Note: the PDK is modified. The flow below ran on IHP SG13G2 with a modified .lib file, in which the cells' delays, pin capacitances and power were randomly rescaled. The results are therefore not those of the original IHP SG13G2. The other PDK files (.lef, .gds, wire RC) are unchanged.

--- src/rtl/cdc_channel_arbiter.sv ---
// cdc_channel_arbiter: round-robin arbiter feeding one four-phase mux-handshake CDC channel.
// Define CDC_ARB_TIMEOUT_EN to build the sticky ack-timeout monitor.
module cdc_channel_arbiter #(
    parameter int NUM_REQ = 4,
    parameter int DATA_WIDTH = 8,
    parameter int TIMEOUT_CYCLES = 64,
    localparam int ID_W = (NUM_REQ > 1) ? $clog2(NUM_REQ) : 1
) (
    input  logic                          i_clk,
    input  logic                          i_arst_n,
    input  logic [NUM_REQ-1:0]            i_req,
    input  logic [NUM_REQ*DATA_WIDTH-1:0] i_data,
    output logic [NUM_REQ-1:0]            o_grant,
    output logic [NUM_REQ-1:0]            o_done,
    output logic                          o_sync_wr,
    output logic [DATA_WIDTH-1:0]         o_sync_data,
    input  logic                          i_sync_rdy,
    input  logic                          i_sync_ack,
    output logic                          o_busy,
    output logic                          o_timeout,
    output logic [ID_W-1:0]               o_timeout_id
);
    localparam logic [1:0] IDLE = 2'd0;
    localparam logic [1:0] WRITE = 2'd1;
    localparam logic [1:0] WAIT_ACK = 2'd2;
    localparam logic [1:0] WAIT_REL = 2'd3;

    if (NUM_REQ < 1 || NUM_REQ > 16 || TIMEOUT_CYCLES < 1) begin : g_bad_cfg
        $error("cdc_channel_arbiter: unsupported parameter set");
    end

    logic [1:0] state;
    logic [ID_W-1:0] ptr, id, off, win, ptr_nxt;
    logic [2*NUM_REQ-1:0] dbl;
    logic [NUM_REQ-1:0] rot;
    logic [ID_W:0] sum;
    logic found, go;

    // Rotate the request vector so the pointer sits at bit 0, then take the lowest set bit.
    assign dbl = {i_req, i_req} >> ptr;
    assign rot = dbl[NUM_REQ-1:0];

    always_comb begin
        found = 1'b0;
        off = '0;
        for (int i = NUM_REQ - 1; i >= 0; i--)
            if (rot[i]) begin
                found = 1'b1;
                off = ID_W'(i);
            end
    end

    assign sum = {1'b0, ptr} + {1'b0, off};
    assign win = (sum >= (ID_W + 1)'(NUM_REQ)) ? ID_W'(sum - (ID_W + 1)'(NUM_REQ)) : sum[ID_W-1:0];
    assign ptr_nxt = (win == ID_W'(NUM_REQ - 1)) ? '0 : win + 1'b1;
    assign go = found && i_sync_rdy && !i_sync_ack;
    assign o_busy = state != IDLE;

    always_ff @(posedge i_clk or negedge i_arst_n) begin
        if (!i_arst_n) begin
            state <= IDLE;
            ptr <= '0;
            id <= '0;
            o_sync_data <= '0;
            o_sync_wr <= 1'b0;
            o_grant <= '0;
            o_done <= '0;
        end else begin
            o_sync_wr <= 1'b0;
            o_grant <= '0;
            o_done <= (state == WAIT_ACK && i_sync_ack) ? NUM_REQ'(1) << id : '0;
            case (state)
                IDLE:
                    if (go) begin
                        state <= WRITE;
                        id <= win;
                        ptr <= ptr_nxt;
                        o_sync_data <= i_data[win*DATA_WIDTH +: DATA_WIDTH];
                        o_sync_wr <= 1'b1;
                        o_grant <= NUM_REQ'(1) << win;
                    end
                WRITE: state <= WAIT_ACK;
                WAIT_ACK: if (i_sync_ack) state <= WAIT_REL;
                default: if (!i_sync_ack && i_sync_rdy) state <= IDLE;
            endcase
        end
    end

`ifdef CDC_ARB_TIMEOUT_EN
    localparam int CNT_W = $clog2(TIMEOUT_CYCLES + 1);
    logic [CNT_W-1:0] cnt;

    // Monitor only: the handshake keeps waiting after the flag is raised.
    always_ff @(posedge i_clk or negedge i_arst_n) begin
        if (!i_arst_n) begin
            cnt <= '0;
            o_timeout <= 1'b0;
            o_timeout_id <= '0;
        end else begin
            if (state == WRITE) cnt <= '0;
            else if (state == WAIT_ACK && cnt != CNT_W'(TIMEOUT_CYCLES)) cnt <= cnt + 1'b1;
            if (state == WAIT_ACK && cnt == CNT_W'(TIMEOUT_CYCLES - 1)) begin
                o_timeout <= 1'b1;
                o_timeout_id <= id;
            end
        end
    end
`else
    assign o_timeout = 1'b0;
    assign o_timeout_id = '0;
`endif
endmodule

--- config.mk ---
export PLATFORM = ihp-sg13g2
export DESIGN_NAME = cdc_channel_arbiter
export DESIGN_NICKNAME = d
export VERILOG_FILES = /design/src/rtl/cdc_channel_arbiter.sv
export SDC_FILE = /design/constraint.sdc
export NUM_CORES = 1
export LEC_CHECK = 0
export BUFFER_PORTS_ARGS = -buffer_cell sg13g2_buf_4
export CAP_MARGIN = 20
export CORE_AREA = 22 22 104 107
export DETAILED_ROUTE_END_ITERATION = 12
export DIE_AREA = 0 0 126 129
export LIB_FILES = /design/modified/sg13g2_stdcell_typ_1p20V_25C.lib
export MAX_ROUTING_LAYER = Metal4
export PLACE_DENSITY = 0.77
export SLEW_MARGIN = 10
export SYNTH_ARGS = -nofsm -noshare
export SYNTH_HDL_FRONTEND = slang
export SYNTH_SLANG_ARGS = --single-unit
--- constraint.sdc ---
create_clock -name i_clk -period 0.9 [get_ports i_clk]
set_input_delay 0.18 -clock i_clk [delete_from_list [all_inputs] [get_ports i_clk]]
set_output_delay 0.18 -clock i_clk [all_outputs]
set_load 0.02 [all_outputs]
--- ihp-sg13g2_excerpts/config.mk ---
# Some lines of ihp-sg13g2/config.mk
# A value set with ?= is a default, which the design's own settings replace.
export DONT_USE_CELLS += \
sg13g2_lgcp_1 \
sg13g2_sighold \
sg13g2_slgcp_1 \
sg13g2_dfrbp_2
export IO_PLACER_V ?= Metal2
export IO_PLACER_H ?= Metal3
export MIN_ROUTING_LAYER    ?= Metal2
export MAX_ROUTING_LAYER    ?= Metal5
--- ihp-sg13g2_excerpts/tech.lef ---
# Some lines of ihp-sg13g2/lef/sg13g2_tech.lef
LAYER Metal1
  TYPE ROUTING ;
  DIRECTION HORIZONTAL ;
  PITCH 0.42 ;
  WIDTH 0.16 ;
END Metal1
LAYER Metal2
  TYPE ROUTING ;
  DIRECTION VERTICAL ;
  PITCH 0.48 ;
  WIDTH 0.20 ;
END Metal2
LAYER Metal3
  TYPE ROUTING ;
  DIRECTION HORIZONTAL ;
  PITCH 0.42 ;
  WIDTH 0.20 ;
END Metal3
LAYER Metal4
  TYPE ROUTING ;
  DIRECTION VERTICAL ;
  PITCH 0.48 ;
  WIDTH 0.20 ;
END Metal4
LAYER Metal5
  TYPE ROUTING ;
  DIRECTION HORIZONTAL ;
  PITCH 0.42 ;
  WIDTH 0.20 ;
END Metal5
# Some lines of ihp-sg13g2/lef/sg13g2_stdcell.lef
SITE CoreSite
  CLASS CORE ;
  SIZE 0.48 BY 3.78 ;
END CoreSite
--- ihp-sg13g2_excerpts/setRC.tcl ---
# Some lines of ihp-sg13g2/setRC.tcl
# Resistance in kohm and capacitance in pF, per um of wire. Final timing uses extracted values instead.
set_layer_rc -layer Metal2 -resistance 2.53519E-03 -capacitance 1.69121E-04
set_layer_rc -layer Metal3 -resistance 1.54329E-03 -capacitance 1.82832E-04
set_layer_rc -layer Metal4 -resistance 6.31424E-04 -capacitance 1.66454E-04
set_layer_rc -layer Metal5 -resistance 6.84051E-04 -capacitance 8.57431E-05
set_wire_rc -signal -resistance 2.07259E-03 -capacitance 1.73072E-04
set_wire_rc -clock -resistance 2.48603E-03 -capacitance 1.44812E-04
--- ihp-sg13g2_excerpts/modified/cells.lib ---
/* modified .lib: these are not the original PDK's values */
/* Excerpt of the modified library that the flow read. It holds, for a selection of cell families,
   the type with the most total area after synthesis (run 1). Some cells of the worst setup path
   after synthesis (run 1) are included. Some of that path's arcs have their delay table, with only
   the index points near the path's slews and loads. Where several tables fit an arc's edges, the
   slowest sets its delay; tables that set no delay on this path are left out. The other tables are
   samples, cut to their first index points. Other cells, attributes and tables are omitted. */
/* /design/modified/sg13g2_stdcell_typ_1p20V_25C.lib (modified) */
library (sg13g2_stdcell_typ_1p20V_25C) {
  delay_model : table_lookup;
  capacitive_load_unit (1,pf);
  leakage_power_unit : "1pW";
  time_unit : "1ns";
  voltage_unit : "1V";
  nom_voltage : 1.2;
  power_lut_template (POWER_7x7ds1) {
    variable_1 : input_transition_time;
    variable_2 : total_output_net_capacitance;
  }
  lu_table_template (TIMING_DELAY_7x7ds1) {
    variable_1 : input_net_transition;
    variable_2 : total_output_net_capacitance;
  }
  power_lut_template (passive_POWER_7x1ds1) {
    variable_1 : input_transition_time;
  }
  cell (sg13g2_a21o_1) {
    area : 12.7008;
    pin (X) {
      direction : "output";
      function : "((A1*A2)+B1)";
      max_capacitance : 0.3;
      timing () {
        related_pin : "A2";
        timing_sense : positive_unate;
        timing_type : combinational;
        when : "!B1";
        cell_fall (TIMING_DELAY_7x7ds1) {
          index_1 ("0.0186, 0.0966");
          index_2 ("0.001, 0.0234, 0.039");
          values ( \
            "0.0794369, 0.130376, 0.158958", \
            "0.104125, 0.155584, 0.184117" \
          );
        }
      }
    }
    pin (A1) {
      direction : "input";
      capacitance : 0.00239147;
      rise_capacitance : 0.00238478;
      fall_capacitance : 0.00239817;
    }
    pin (A2) {
      direction : "input";
      capacitance : 0.00247046;
      rise_capacitance : 0.00250922;
      fall_capacitance : 0.00243169;
    }
    pin (B1) {
      direction : "input";
      capacitance : 0.00231583;
      rise_capacitance : 0.00237244;
      fall_capacitance : 0.00225923;
    }
  }
  cell (sg13g2_a221oi_1) {
    area : 14.5152;
    cell_leakage_power : 135.756;
    pin (Y) {
      direction : "output";
      function : "!((A1*A2)+(B1*B2)+C1)";
      max_capacitance : 0.3;
      timing () {
        related_pin : "B1";
        timing_sense : negative_unate;
        timing_type : combinational;
        when : "(A1 * !A2 * B2 * !C1)";
        cell_rise (TIMING_DELAY_7x7ds1) {
          index_1 ("0.0186, 0.0966, 0.174");
          index_2 ("0.001, 0.0234, 0.039");
          values ( \
            "0.0753941, 0.234023, 0.342692", \
            "0.096463, 0.257501, 0.366641", \
            "0.111853, 0.278014, 0.387429" \
          );
        }
      }
    }
    pin (A1) {
      direction : "input";
      capacitance : 0.00261056;
      rise_capacitance : 0.0025883;
      fall_capacitance : 0.00263283;
    }
    pin (A2) {
      direction : "input";
      capacitance : 0.00264217;
      rise_capacitance : 0.00268467;
      fall_capacitance : 0.00259969;
    }
    pin (B1) {
      direction : "input";
      capacitance : 0.00257359;
      rise_capacitance : 0.00256626;
      fall_capacitance : 0.00258091;
    }
    pin (B2) {
      direction : "input";
      capacitance : 0.00265812;
      rise_capacitance : 0.00271502;
      fall_capacitance : 0.00260123;
    }
    pin (C1) {
      direction : "input";
      capacitance : 0.00251319;
      rise_capacitance : 0.00258137;
      fall_capacitance : 0.00244502;
    }
  }
  cell (sg13g2_and2_1) {
    area : 9.072;
    cell_leakage_power : 96.327;
    pin (X) {
      direction : "output";
      function : "(A*B)";
      max_capacitance : 0.3;
    }
    pin (A) {
      direction : "input";
      capacitance : 0.00241543;
      rise_capacitance : 0.00241715;
      fall_capacitance : 0.0024137;
    }
    pin (B) {
      direction : "input";
      capacitance : 0.00240931;
      rise_capacitance : 0.00246002;
      fall_capacitance : 0.0023586;
    }
  }
  cell (sg13g2_and3_1) {
    area : 12.7008;
    pin (X) {
      direction : "output";
      function : "(A*B*C)";
      max_capacitance : 0.3;
      timing () {
        related_pin : "C";
        timing_sense : positive_unate;
        timing_type : combinational;
        cell_rise (TIMING_DELAY_7x7ds1) {
          index_1 ("0.0186, 0.0966");
          index_2 ("0.001, 0.0234");
          values ( \
            "0.0895804, 0.155142", \
            "0.11484, 0.18097" \
          );
        }
      }
    }
    pin (A) {
      direction : "input";
      capacitance : 0.00240893;
      rise_capacitance : 0.00240217;
      fall_capacitance : 0.00241569;
    }
    pin (B) {
      direction : "input";
      capacitance : 0.00238869;
      rise_capacitance : 0.0024287;
      fall_capacitance : 0.00234868;
    }
    pin (C) {
      direction : "input";
      capacitance : 0.00239636;
      rise_capacitance : 0.00244778;
      fall_capacitance : 0.00234493;
    }
  }
  cell (sg13g2_buf_8) {
    area : 23.5872;
    cell_leakage_power : 664.982;
    pin (X) {
      direction : "output";
      function : "A";
      max_capacitance : 2.4;
      timing () {
        related_pin : "A";
        timing_sense : positive_unate;
        timing_type : combinational;
        cell_rise (TIMING_DELAY_7x7ds1) {
          index_1 ("0.0186, 0.0966, 0.174, 0.3294");
          index_2 ("0.001, 0.1872");
          values ( \
            "0.0441376, 0.101682", \
            "0.074006, 0.132479", \
            "0.093438, 0.153462", \
            "0.121537, 0.185087" \
          );
        }
      }
      internal_power () {
        related_pin : "A";
        rise_power (POWER_7x7ds1) {
          index_1 ("0.0186, 0.0966, 0.174");
          index_2 ("0.001, 0.1872, 0.312");
          values ( \
            "0.0236198, 0.0263212, 0.0264579", \
            "0.0231546, 0.0250238, 0.0256701", \
            "0.0234453, 0.0246326, 0.0247802" \
          );
        }
      }
    }
    pin (A) {
      direction : "input";
      capacitance : 0.00633868;
      rise_capacitance : 0.00644455;
      fall_capacitance : 0.00623281;
    }
  }
  cell (sg13g2_dfrbpq_1) {
    area : 48.9888;
    cell_leakage_power : 566.673;
    pin (Q) {
      direction : "output";
      function : "IQ";
      max_capacitance : 0.3;
      timing () {
        related_pin : "CLK";
        timing_sense : non_unate;
        timing_type : rising_edge;
        cell_rise (TIMING_DELAY_7x7ds1) {
          index_1 ("0.0186, 0.0966, 0.174");
          index_2 ("0.001, 0.0234");
          values ( \
            "0.12505, 0.177245", \
            "0.155106, 0.207762", \
            "0.175642, 0.2282" \
          );
        }
      }
    }
    pin (CLK) {
      direction : "input";
      capacitance : 0.00249271;
      rise_capacitance : 0.00267242;
      fall_capacitance : 0.00228306;
      internal_power () {
        rise_power (passive_POWER_7x1ds1) {
          index_1 ("0.0186, 0.0966");
          values ( \
            "0.00850604, 0.00820859" \
          );
        }
      }
    }
    pin (D) {
      direction : "input";
      capacitance : 0.00127766;
      rise_capacitance : 0.00126858;
      fall_capacitance : 0.00128675;
    }
    pin (RESET_B) {
      direction : "input";
      capacitance : 0.00457799;
      rise_capacitance : 0.00458693;
      fall_capacitance : 0.00457054;
    }
    ff (IQ,IQN) {
      clear : "RESET_B'";
      clocked_on : "CLK";
      next_state : "D";
    }
  }
  cell (sg13g2_inv_1) {
    area : 5.4432;
    cell_leakage_power : 57.3329;
    pin (Y) {
      direction : "output";
      function : "!(A)";
      max_capacitance : 0.3;
      timing () {
        related_pin : "A";
        timing_sense : negative_unate;
        timing_type : combinational;
        cell_rise (TIMING_DELAY_7x7ds1) {
          index_1 ("0.0186, 0.0966");
          index_2 ("0.001, 0.0234");
          values ( \
            "0.0176856, 0.0730113", \
            "0.0342567, 0.109546" \
          );
        }
      }
    }
    pin (A) {
      direction : "input";
      capacitance : 0.0030395;
      rise_capacitance : 0.00309435;
      fall_capacitance : 0.00298465;
    }
  }
  cell (sg13g2_mux2_1) {
    area : 18.144;
    cell_leakage_power : 243.876;
    pin (X) {
      direction : "output";
      function : "(!S*A0)+(S*A1)";
      max_capacitance : 0.3;
      timing () {
        related_pin : "A0";
        timing_sense : positive_unate;
        timing_type : combinational;
        cell_rise (TIMING_DELAY_7x7ds1) {
          index_1 ("0.0186, 0.0966");
          index_2 ("0.001, 0.0234, 0.039");
          values ( \
            "0.0676534, 0.128128, 0.16614", \
            "0.0980647, 0.158824, 0.196918" \
          );
        }
      }
    }
    pin (A0) {
      direction : "input";
      capacitance : 0.00264152;
      rise_capacitance : 0.00268186;
      fall_capacitance : 0.00260118;
    }
    pin (A1) {
      direction : "input";
      capacitance : 0.00274038;
      rise_capacitance : 0.00278056;
      fall_capacitance : 0.0027002;
    }
    pin (S) {
      direction : "input";
      capacitance : 0.00479779;
      rise_capacitance : 0.00484176;
      fall_capacitance : 0.00475383;
    }
  }
  cell (sg13g2_nand2b_1) {
    area : 9.072;
    pin (Y) {
      direction : "output";
      function : "!(!A_N*B)";
      max_capacitance : 0.3;
      timing () {
        related_pin : "A_N";
        timing_sense : positive_unate;
        timing_type : combinational;
        cell_fall (TIMING_DELAY_7x7ds1) {
          index_1 ("0.0186, 0.0966, 0.174");
          index_2 ("0.001, 0.0234, 0.039");
          values ( \
            "0.0557588, 0.141231, 0.198261", \
            "0.0844237, 0.170423, 0.227591", \
            "0.102208, 0.188472, 0.245641" \
          );
        }
      }
    }
    pin (A_N) {
      direction : "input";
      capacitance : 0.00239913;
      rise_capacitance : 0.00243115;
      fall_capacitance : 0.00236712;
    }
    pin (B) {
      direction : "input";
      capacitance : 0.00323715;
      rise_capacitance : 0.00336377;
      fall_capacitance : 0.00311053;
    }
  }
  cell (sg13g2_nand4_1) {
    area : 10.8864;
    cell_leakage_power : 127.285;
    pin (Y) {
      direction : "output";
      function : "!(A*B*C*D)";
      max_capacitance : 0.3;
      internal_power () {
        related_pin : "D";
        rise_power (POWER_7x7ds1) {
          index_1 ("0.0186, 0.0966");
          index_2 ("0.001, 0.0234");
          values ( \
            "0.00255802, 0.00251693", \
            "0.00233641, 0.00242575" \
          );
        }
      }
    }
    pin (A) {
      direction : "input";
      capacitance : 0.003072;
      rise_capacitance : 0.00310564;
      fall_capacitance : 0.00303835;
    }
    pin (B) {
      direction : "input";
      capacitance : 0.00322106;
      rise_capacitance : 0.00332447;
      fall_capacitance : 0.00311765;
    }
    pin (C) {
      direction : "input";
      capacitance : 0.0032411;
      rise_capacitance : 0.00335811;
      fall_capacitance : 0.0031241;
    }
    pin (D) {
      direction : "input";
      capacitance : 0.00320929;
      rise_capacitance : 0.00333976;
      fall_capacitance : 0.00307884;
    }
  }
  cell (sg13g2_nor2b_1) {
    area : 9.072;
    cell_leakage_power : 104.206;
    pin (Y) {
      direction : "output";
      function : "!(A+!B_N)";
      max_capacitance : 0.3;
      timing () {
        related_pin : "A";
        timing_sense : negative_unate;
        timing_type : combinational;
        cell_rise (TIMING_DELAY_7x7ds1) {
          index_1 ("0.0186, 0.0966, 0.174");
          index_2 ("0.001, 0.0234, 0.039");
          values ( \
            "0.0324962, 0.154641, 0.237596", \
            "0.0535938, 0.187091, 0.270152", \
            "0.064967, 0.217858, 0.302228" \
          );
        }
      }
    }
    pin (A) {
      direction : "input";
      capacitance : 0.00286501;
      rise_capacitance : 0.00293743;
      fall_capacitance : 0.00279259;
    }
    pin (B_N) {
      direction : "input";
      capacitance : 0.00222061;
      rise_capacitance : 0.00225021;
      fall_capacitance : 0.00219103;
    }
  }
  cell (sg13g2_o21ai_1) {
    area : 9.072;
    cell_leakage_power : 157.034;
    pin (Y) {
      direction : "output";
      function : "!((A1+A2)*B1)";
      max_capacitance : 0.3;
      timing () {
        related_pin : "A1";
        timing_sense : negative_unate;
        timing_type : combinational;
        cell_rise (TIMING_DELAY_7x7ds1) {
          index_1 ("0.0186, 0.0966, 0.174");
          index_2 ("0.001, 0.0234");
          values ( \
            "0.046789, 0.156539", \
            "0.0667438, 0.179222", \
            "0.0797188, 0.198635" \
          );
        }
      }
    }
    pin (A1) {
      direction : "input";
      capacitance : 0.0034727;
      rise_capacitance : 0.00356811;
      fall_capacitance : 0.00337729;
    }
    pin (A2) {
      direction : "input";
      capacitance : 0.00344082;
      rise_capacitance : 0.00363337;
      fall_capacitance : 0.00324827;
    }
    pin (B1) {
      direction : "input";
      capacitance : 0.00330592;
      rise_capacitance : 0.00339861;
      fall_capacitance : 0.00321323;
    }
  }
  cell (sg13g2_or2_1) {
    area : 9.072;
    cell_leakage_power : 143.619;
    pin (X) {
      direction : "output";
      function : "(A+B)";
      max_capacitance : 0.3;
      timing () {
        related_pin : "A";
        timing_sense : positive_unate;
        timing_type : combinational;
        cell_rise (TIMING_DELAY_7x7ds1) {
          index_1 ("0.0186, 0.0966, 0.174");
          index_2 ("0.001, 0.0234, 0.039");
          values ( \
            "0.0343837, 0.074628, 0.101122", \
            "0.0570535, 0.0976171, 0.124144", \
            "0.0716732, 0.112767, 0.139268" \
          );
        }
      }
    }
    pin (A) {
      direction : "input";
      capacitance : 0.00204906;
      rise_capacitance : 0.00204122;
      fall_capacitance : 0.0020569;
    }
    pin (B) {
      direction : "input";
      capacitance : 0.00190661;
      rise_capacitance : 0.00194964;
      fall_capacitance : 0.00186357;
    }
  }
  cell (sg13g2_tielo) {
    area : 7.2576;
    cell_leakage_power : 78.0948;
    pin (L_LO) {
      direction : "output";
      function : "0";
    }
  }
}
The following results are with the modified .lib, not the original.
Use of the excerpt's cells after synthesis (run 1) --
Cells by type:
- dfrbpq_1 | number 23, area of all instances 1126.7 um2
- buf_8 | number 8, area of all instances 188.7 um2
- nand4_1 | number 16, area of all instances 174.2 um2
- mux2_1 | number 8, area of all instances 145.2 um2
- o21ai_1 | number 16, area of all instances 145.2 um2
- a221oi_1 | number 9, area of all instances 130.6 um2
- a21o_1 | number 7, area of all instances 88.9 um2
- inv_1 | number 16, area of all instances 87.1 um2
- nor2b_1 | number 9, area of all instances 81.6 um2
- nand2b_1 | number 4, area of all instances 36.3 um2
- and2_1 | number 3, area of all instances 27.2 um2
- or2_1 | number 3, area of all instances 27.2 um2
- and3_1 | number 2, area of all instances 25.4 um2
- tielo | number 1, area of all instances 7.3 um2
- types not in the excerpt (14) | number 68, area of all instances 627.3 um2
- total | number 193, area of all instances 2918.9 um2

Cell delays on the worst setup path before layout (run 1) --
No wires, ideal clock.
Start of the path: path kind input to register, input arrival 0.1800 ns
Arc by arc:
- buf_8 | pins A to X, edges fall to fall, slew at the input 0.0000 ns, load 0.0156 pF, cell delay 0.0468 ns
- nand2b_1 | pins A_N to Y, edges fall to fall, slew at the input 0.0165 ns, load 0.0024 pF, cell delay 0.0604 ns
- a21o_1 | pins A2 to X, edges fall to fall, slew at the input 0.0297 ns, load 0.0026 pF, cell delay 0.0865 ns
- a221oi_1 | pins B1 to Y, edges fall to rise, slew at the input 0.0209 ns, load 0.0064 pF, cell delay 0.1146 ns
- buf_8 | pins A to X, edges rise to rise, slew at the input 0.1181 ns, load 0.0436 pF, cell delay 0.0929 ns
- and2_2 | pins B to X, edges rise to rise, slew at the input 0.0309 ns, load 0.0074 pF, cell delay 0.0892 ns
- and3_1 | pins C to X, edges rise to rise, slew at the input 0.0304 ns, load 0.0013 pF, cell delay 0.0942 ns
At the end point: arrival 0.7647 ns, data required time 0.8068 ns, slack 0.0421 ns

The following results are with the modified .lib, not the original.
==> impl_results.md, run 1 <==
* Outcome: finished with violations
* Failing checks: setup timing
* Layout Skew at ~3.4 ps
* Tap cells at 0
* Initial Util at 43.0%
* Mapped Cells at 193
* Drt drc at 0
* Yosys top cell by area: dfrbpq_1
* Crit path capture type: register
* CTS root buf: buf_4
* DR WL/cell at 24.2 um
* Clock Path Buffers at 2
* Comb power frac at 45.4%
* Max_cap viols at 0
* Startpoint Class: register
* # H-tree levels at 2
* First-pass GRT wire length at 10700 um
* Rel. slew slack at 93.3%
* Mean area per synthesized cell at 15.1 um^2
* Largest net degree at the start of global routing at 9
* Routability cong. at 0.675
* Critical-path maximum fanout at 4
* Buffers on Ports at 57
* Reg clk slew, reported paths at 40 ps
* Pwr dens at 821 nW/um^2
* Commonest non-fill, non-tap cell in the layout: buf_4
* Core Region at between 6000 and 7000 um^2
* CP Cell Sequence: nand2b_1 -> a21o_1 -> a221oi_1 -> buf_2 -> buf_8 -> mux2_1 -> a22oi_1
* Total track usage at 8.36%
* Worst EP required at 940 ps
* Final Cycle Share at 100%
* Clk Latency, worst-skew pair at 140 ps
* Switching pwr at 1.14 mW
* Setup TNS at -2.13 ps
* Post-Syn Area at 2920 um^2
* Synth Register Bits at 23
* Sequential share of the synthesized area at 38.6%
* Main flop type after synthesis: dfrbpq_1
* VDD IR max at 11900 uV
* Worst path max stage delay at about 170 ps
* Hold Crit Class: in2async
* Die height at about 130 um
* Worst Max-Slew Pin Slew at 167 ps
* Vias in the first global route at 1733
* ANT cells at 0
* Max-fanout violation count at 0
* Slew Limit Fails at 0
* CTS sink cnt at 23
* Critical Path AT at between 900 and 1000 ps
* CTS tree: built
* Initial antenna violation count at 0
* Hold Buf Count CTS at 0
* Internal power at 2.23 mW
* Via count at 1712
* Share of the synthesized area in the top cell type at between 30% and 40%
* Metal3 Resource Use GR at 8.95%
* Chip width at 126 um
* NumNets Final at approximately 340
* Min cycle time layout at 902 ps
* Net Sw Frac at between 30% and 40%
* Vias per std cell at 5.76
* Count of warnings emitted by yosys at 1
* Slowest CP cell: dfrbpq_2
* Final worst slack at -2.13 ps
* Clk network pwr share at a little over a tenth
* Layout Area Growth over Synthesis at 40.5%
* GR Layer Usage Metal4 at 0%
* Top cells by area, synth: dfrbpq_1 (39%), buf_8 (6.5%), nand4_1 (6.0%), mux2_1 (5.0%), o21ai_1 (5.0%)
* Most frequent cells in the layout: buf_4 (65), buf_1 (39), dfrbpq_1 (21)
* Antenna Nets Post-Route at 0
* DPL Wire Length at 5820 um
* Grt peak-use layer: Metal2
* Iter 0 DRT Violations at 122
* Full die area at 16300 um^2
* Sequential power share at around 44%
* Leak at ~240 nW
* Row count at 22
* Worst slack, placed at -95.0 ps
* Total Routed Length at slightly above 7000 um
* Fmax at 1110 MHz
* Grt total ovfl at 0
* Yosys cell types at 28
* Metal2 Resource Use GR at 15.9%
* TritonCTS Buffers at 5
* Final hold vios at 0
* Final-report setup violation count at 1
* I/O pin cnt at 61
* CP Class: reg2reg
* RSZ-0062 raised after global routing: yes
* Share of cells above drive strength 1 at around 31%
* Pre-Repair DR Iteration Count at 4
==> critical path, delay by kind of cell, from the launching register on <==
| kind | cells | cell delay (ps) |
|---|---|---|
| flip-flops | 1 | 170 |
| AND/OR/NAND/NOR | 1 | 50 |
| multiplexers | 1 | 140 |
| buffers and inverters | 2 | 160 |
| AO/OA/AOI/OAI | 3 | 270 |
==> cell type report <==
class	instances	area [um^2]
Multi-Input combinational cell	129	1370
Tie cell	3	21.8
Timing Repair Buffer	119	1400
Fill cell	376	2680
Inverter	17	94.3
Sequential cell	23	1130
Clock buffer	6	87.1
==> cells by family (layout without fill, tap and decap cells) <==
kind of cell	count (synthesis)	in the layout	share of synthesized area (%)
other	1	3	0.249
AND/OR/NAND/NOR	71	71	22.8
flip-flops	23	23	38.6
multiplexers	8	8	4.97
AO/OA/AOI/OAI	50	50	18.8
buffers and inverters	40	142	14.6
==> per-layer routing <==
layer   part of all wire (%)  routed length (um)
Metal5                     0                   0
Metal4                   2.6                 188
Metal3                    42                3040
Metal2                    55                3950
==> stage by stage <==
stage | hold WS (ps) | cell area [um^2] | power [mW] | util (%) | cells
final | 198 | 4100 | 3.37 | 60.5 | 297
after global routing | 191 | 4100 | 3.59 | 60.5 | 297
after CTS | 196 | 3990 | 3.26 | 58.8 | 292
after detailed placement | 221 | 3860 | 2.87 | 57.0 | 284
after global placement | 221 | 3860 | 2.82 | 57.0 | 284
after floorplan | 208 | 2930 | 2.39 | - | 195
==> state kept, by name, indices dropped and copies added (netlist names) <==
signal / cells
o_sync_data: 8
id: 2
o_grant: 4
o_sync_wr: 1
o_done: 4
state: 2
ptr: 2
==> path summary, 6_finish.rpt <==
kind | startpoint | endpoint | slack [ps] | cells past startpoint
worst max-delay path | ptr[0] | o_sync_data[4] | -2 | 7
worst min register to register | id[1] | o_done[0] | 230 | 1
max in group asynchronous | i_arst_n | state[1] | 530 | 2
min in group i_clk | i_sync_ack | o_done[0] | 220 | 3
worst min-delay path | i_arst_n | o_sync_data[6] | 200 | 1
worst max register to register | ptr[0] | o_sync_data[4] | -2 | 7
==> power by group through the flow <==
| stage | sequential (mW) | combinational [mW] | clock, mW |
|---|---|---|---|
| 2_1_floorplan | 1.56 | 0.828 | 0 |
| 3_3_place_gp | 1.48 | 1.34 | 0 |
| 3_5_place_dp | 1.48 | 1.39 | 0 |
| 4_1_cts | 1.48 | 1.41 | 0.370 |
| 5_1_grt | 1.50 | 1.68 | 0.413 |
| 6_report | 1.48 | 1.53 | 0.360 |
==> synthesized netlist by cell type (6+ instances only) <==
cell type	instances
buf_2	7
nor2b_1	9
nand2_1	13
a21oi_1	6
nand4_1	16
o21ai_1	16
a21o_1	7
inv_1	16
nand3_1	8
dfrbpq_1	23
buf_8	8
a221oi_1	9
mux2_1	8
a22oi_1	12
==> repair_timing <==
| action | in CTS | in global routing |
|---|---|---|
| setup buffers | 2 | 6 |
| gates resized for setup | 3 | 14 |
| hold endpoints to repair | 0 | 0 |
| endpoints found under the setup margin | 6 | 14 |
| pin swaps | 5 | 9 |
Note: power is estimated with default switching activity, not from simulation.
==> run 2: changes to the inputs <==
- GPL_TIMING_DRIVEN: default -> 0
- SETUP_SLACK_MARGIN: default -> 0.3
The following results are with the modified .lib, not the original.
==> run 2 against run 1 <==
The flow still finishes with violations (setup timing). Cell area increased by 12%. Clock skew increased by 4.4 ps. Core utilization increased by 7.3 points. Sequential power about the same. Register-to-register slack got worse by 120 ps. Worst hold slack improved by 9.4 ps. Cell count increased by 0.34%. Clock power increased by 5%. Flip-flop and latch count unchanged. Clock-buffer cell count unchanged. Combinational power increased by 23%. Largest power group unchanged. Highest routed layer unchanged.
==> impl_results.md, run 2 (synthesized netlist as in run 1, its figures left out) <==
* # H-tree levels at 2
* Initial Util at 43.0%
* Initial antenna violation count at 0
* Antenna Nets Post-Route at 0
* CTS sink cnt at 23
* Hold Crit Class: in2reg
* Metal2 WL at about 4500 um
* Cell area after layout at 4600 um^2
* CTS tree: built
* ANT cells at 0
* Layout Skew at 7.78 ps
* VDD IR max at 6780 uV
* Number of fill cells at about 330
* CP Class: reg2reg
* First-pass GRT wire length at 12200 um
* Critical-path maximum fanout at 8
* Largest net degree at the start of global routing at 9
* Leak at 223 nW
* Slew Limit Fails at 0
* DR WL/cell at 28.7 um
* Layout Area Growth over Synthesis at 57.5%
* Grt total ovfl at 0
* Register name with the most flops: o_sync_data
* Hold Buf Count CTS at 0
* CTS root buf: buf_4
* Fmax at 976 MHz
* Crit path capture type: register
* NumNets Final at 339
* Rel. slew slack at 92.4%
* Metal3 Wirelength at 3670 um
* Max_cap viols at 0
* RSZ-0062 raised after global routing: yes
* Die height at 129 um
* Reg area at 1130 um^2
* Final hold vios at 0
* Worst path max stage delay at 190 ps
* Reg clk slew, reported paths at 40 ps
* Max-fanout violation count at 0
* Vias in the first global route at 1770
* Core Region at 6790 um^2
* Regs by FF count: o_sync_data x8, o_done x4, o_grant x4
* Tap cells at 0
* Clk Latency, worst-skew pair at 150 ps
* Clock Path Buffers at 2
* TritonCTS Buffers at 5
* Final-report setup violation count at 13
* Critical Path AT at 1070 ps
* Total Routed Length at about 8600 um
* Setup TNS at -1150 ps
* Final Util at 67.8%
* Placed cell areas at roughly 3900 um^2
* Outcome: finished with violations
* Routability cong. at ~0.67
* Chip width at 126 um
* Fin cells at 298
* Final Cycle Share at 114%
* I/O pin cnt at 61
* Buffers on Ports at between 50 and 60
* Dpl cells at 263
* Multi-input logic area at 1380 um^2
* Min cycle time layout at just over 1000 ps
* Row count at 22
* Most frequent cells in the layout: buf_4 (62), buf_1 (30), dfrbpq_1 (20)
* Slowest CP cell: a221oi_1
* Via count at 1839
* Total track usage at 9.53%
* Full die area at approximately 16000 um^2
* DPL Wire Length at 5840 um
* WL Metal4 at 428 um
* Pwr dens at 812 nW/um^2
* Commonest non-fill, non-tap cell in the layout: buf_4
* Worst EP required at 950 ps
* Worst Max-Slew Pin Slew at between 150 and 200 ps
* Pre-Repair DR Iteration Count at 4
* Failing checks: setup timing
* Share of cells above drive strength 1 at 36.2%
* Worst slack, placed at -320 ps
* Final worst slack at -124 ps
* Drt drc at 0
* Iter 0 DRT Violations at 108
* Startpoint Class: register
* Max reg flops at 8
* Vias per std cell at slightly above 6
* CP Cell Sequence: buf_8 -> buf_16 -> nand2b_2 -> o21ai_1 -> a221oi_1 -> buf_8 -> buf_16 -> and2_2 -> and3_1
## run 2: final timing paths
| kind | start | end | slack, ps | cells after the start |
|---|---|---|---|---|
| max reg2reg | ptr[0] | o_grant[1] | -120 | 9 |
| max | ptr[0] | o_grant[1] | -120 | 9 |
| min | i_sync_ack | state[1] | 210 | 3 |
| min reg2reg | id[1] | o_done[0] | 230 | 1 |
| max in group asynchronous | i_arst_n | o_sync_data[0] | 500 | 2 |
| min in group asynchronous | i_arst_n | o_grant[0] | 330 | 2 |
## run 2: final cells by class
class,count,area share (%)
flip-flops and latches,23,24.6
multi-input cells,129,30.1
inverters,17,2.09
clock buffers,6,1.89
repair buffers,97,28.9
tie cells,3,0.474
plain buffers,23,11.9
## run 2: repair_timing
item	in CTS	in global routing
gates resized for setup	40	12
setup buffers	18	11
pin swaps	8	10
setup endpoints to repair	19	23
## run 2: power by group
| part | total [mW] | internal, mW | switching (mW) |
|---|---|---|---|
| clock network | 0.377 | 0.157 | 0.220 |
| registers | 1.47 | 1.36 | 0.113 |
| logic | 1.88 | 0.933 | 0.950 |
## run 2: routing by layer
metal / track usage [%] / vias to the layer above / part of all wire, %
Metal1: - / 921 / -
Metal2: 17.9 / 852 / 52
Metal4: 0.511 / 0 / 5.0
Metal3: 10.0 / 66 / 43
Metal5: - / - / 0
## run 2: worst max-delay path, delay by kind of cell, from the launching register on
kind	cells	cell delay, ps
flip-flops	1	160
AND/OR/NAND/NOR	3	280
AO/OA/AOI/OAI	2	230
buffers and inverters	4	260
## run 2: through the flow
stage | hold slack, ps | power [mW]
4_1_cts | 203 | 3.56
3_3_place_gp | 223 | 2.83
2_1_floorplan | 208 | 2.40
3_5_place_dp | 223 | 2.91
5_1_grt | 209 | 3.93
6_report | 208 | 3.73
==> run 3: changes to the inputs <==
- BUFFER_PORTS_ARGS: -buffer_cell sg13g2_buf_4 -> -buffer_cell sg13g2_buf_2
- CORE_AREA: 22 22 104 107 -> 22 22 120 94
- DIE_AREA: 0 0 126 129 -> 0 0 142 116
- PLACE_DENSITY: 0.77 -> 0.76
The following results are with the modified .lib, not the original.
==> run 3 against run 2 <==
The run still ends with setup timing unresolved. Clock power is 4% lower. Largest cell class unchanged. Global-route usage shrank 0.69 points. Clock-buffer cell count stayed put. Die area is 1.3% higher. Setup slack improved by 79 ps. First-iteration DRC count shrank 7.4%. Flip-flop and latch count unchanged.
==> impl_results.md, run 3 (synthesized netlist as in run 1, its figures left out) <==
* Outcome: finished with violations
* Failing checks: setup timing
* Critical-path maximum fanout at 7
* NumNets Final at 333
* Reg clk slew, reported paths at roughly 40 ps
* TritonCTS Buffers at 5
* Row count at 18
* Layout Area Growth over Synthesis at 46.8%
* Max-fanout violation count at 0
* Buffers on Ports at 53
* VDD IR max at 12200 uV
* CP Class: reg2reg
* Drt drc at 0
* Leak at between 200 and 250 nW
* Power Total at between 3 and 4 mW
* Antenna Nets Post-Route at 0
* CTS root buf: buf_4
* Hold Crit Class: in2reg
* Final Cycle Share at 105%
* Max_cap viols at 0
* Final hold vios at 0
* Tap cells at 0
* GR Layer Usage Metal4 at 0.139%
* First-pass GRT wire length at 11700 um
* Rel. slew slack at about 90%
* Routability cong. at 0.703
* Register name with the most flops: o_sync_data
* ANT cells at 0
* Max reg flops at 8
* Layout Skew at between 4 and 5 ps
* # H-tree levels at 2
* WL Metal4 at 210 um
* Vias per std cell at between 5 and 6
* Regs by FF count: o_sync_data x8, o_done x4, o_grant x4
* Total Routed Length at 8030 um
* Cell area after layout at ~4300 um^2
* I/O pin cnt at 61
* Pwr dens at slightly below 900 nW/um^2
* Grt total ovfl at 0
* Startpoint Class: register
* CTS sink cnt at 23
* Worst hold margin at 213 ps
* DPL Wire Length at 5790 um
* Hold Buf Count CTS at 0
* Metal2 Resource Use GR at 14.8%
* Chip width at around 140 um
* Pre-Repair DR Iteration Count at 4
* Crit path capture type: register
* Critical Path AT at 1000 ps
* Clock Path Buffers at 2
* Dpl cells at 263
* Total track usage at under 10%
* Commonest non-fill, non-tap cell in the layout: buf_2
* Full die area at 16500 um^2
* Worst EP required at 950 ps
* Metal3 Wirelength at 3710 um
* Fin cells at between 200 and 300
* Worst Max-Slew Pin Slew at ~180 ps
* CTS tree: built
* Grt peak-use layer: Metal2
* Min cycle time layout at around 950 ps
* RSZ-0062 raised after global routing: yes
* Initial antenna violation count at 0
* Iter 0 DRT Violations at 100
* Initial Util at 43.8%
* Vias in the first global route at 1781
* Metal2 WL at 4120 um
* Largest net degree at the start of global routing at 9
* Core Region at 6660 um^2
* Via count at approximately 1700
* Placed cell areas at 3640 um^2
* Die height at about 120 um
* Most frequent cells in the layout: buf_2 (67), buf_1 (21), dfrbpq_1 (21)
* DR WL/cell at between 20 and 30 um
* Metal3 Resource Use GR at 11.0%
* Share of cells above drive strength 1 at 37.7%
* Slew Limit Fails at 0
* Final-report setup violation count at 11
* Clk Latency, worst-skew pair at about 150 ps
* Fmax at 1060 MHz
* Final worst slack at -45.3 ps
* Worst slack, placed at -292 ps
[run 3: through the flow]
stage | setup TNS [ps] | util (%)
after global placement | -810 | 53.0
after floorplan | 0 | -
after detailed placement | -3400 | 54.7
final | -325 | 64.3
after CTS | -28.6 | 62.5
after global routing | -1110 | 64.3
[run 3: worst max-delay path, cell delays in order, from the launching register on]
cell	delay (ps)
dfrbpq_2	150
buf_8	60
buf_16	50
buf_1	70
buf_16	60
buf_16	50
buf_16	50
buf_16	60
nand3_1	30
o21ai_1	30
a21o_1	90
a221oi_1	80
a22oi_1	60
[run 3: cell type report]
class	instances	area [um^2]
inverter	17	96.2
multi-input combinational	129	1380
tie	3	21.8
clock buffer	6	87.1
buffer	23	515
fill	353	2380
sequential	23	1130
timing repair buffer	91	1050
[run 3: path summary, 6_finish.rpt]
check	from	to	slack, ps	depth (start not counted)
setup / recovery	ptr[0]	o_sync_data[3]	-50	12
hold / removal	i_data[26]	o_sync_data[2]	210	3
setup reg to reg	ptr[0]	o_sync_data[3]	-50	12
hold reg to reg	o_sync_data[6]	o_sync_data[6]	230	2
max in group asynchronous	i_arst_n	o_grant[1]	360	3
min in group asynchronous	i_arst_n	o_sync_data[2]	330	2
[run 3: power breakdown]
part           switching, mW  internal [mW]  total (mW)
Sequential             0.104           1.36        1.46
Clock                  0.206          0.157       0.363
Combinational          0.947          0.996        1.94
[run 3: layer usage]
metal   part of all wire [%]  up-vias
Metal3                    46       41
Metal4                   2.6        0
Metal2                    51      783
Metal1                     -      900
Metal5                     0        -
[run 3: repair_timing]
| action | in CTS | in global routing |
|---|---|---|
| pin swaps | 15 | 6 |
| setup endpoints to repair | 19 | 23 |
| resized for setup | 42 | 10 |
| gates cloned | 0 | 0 |
| setup buffers | 17 | 6 |
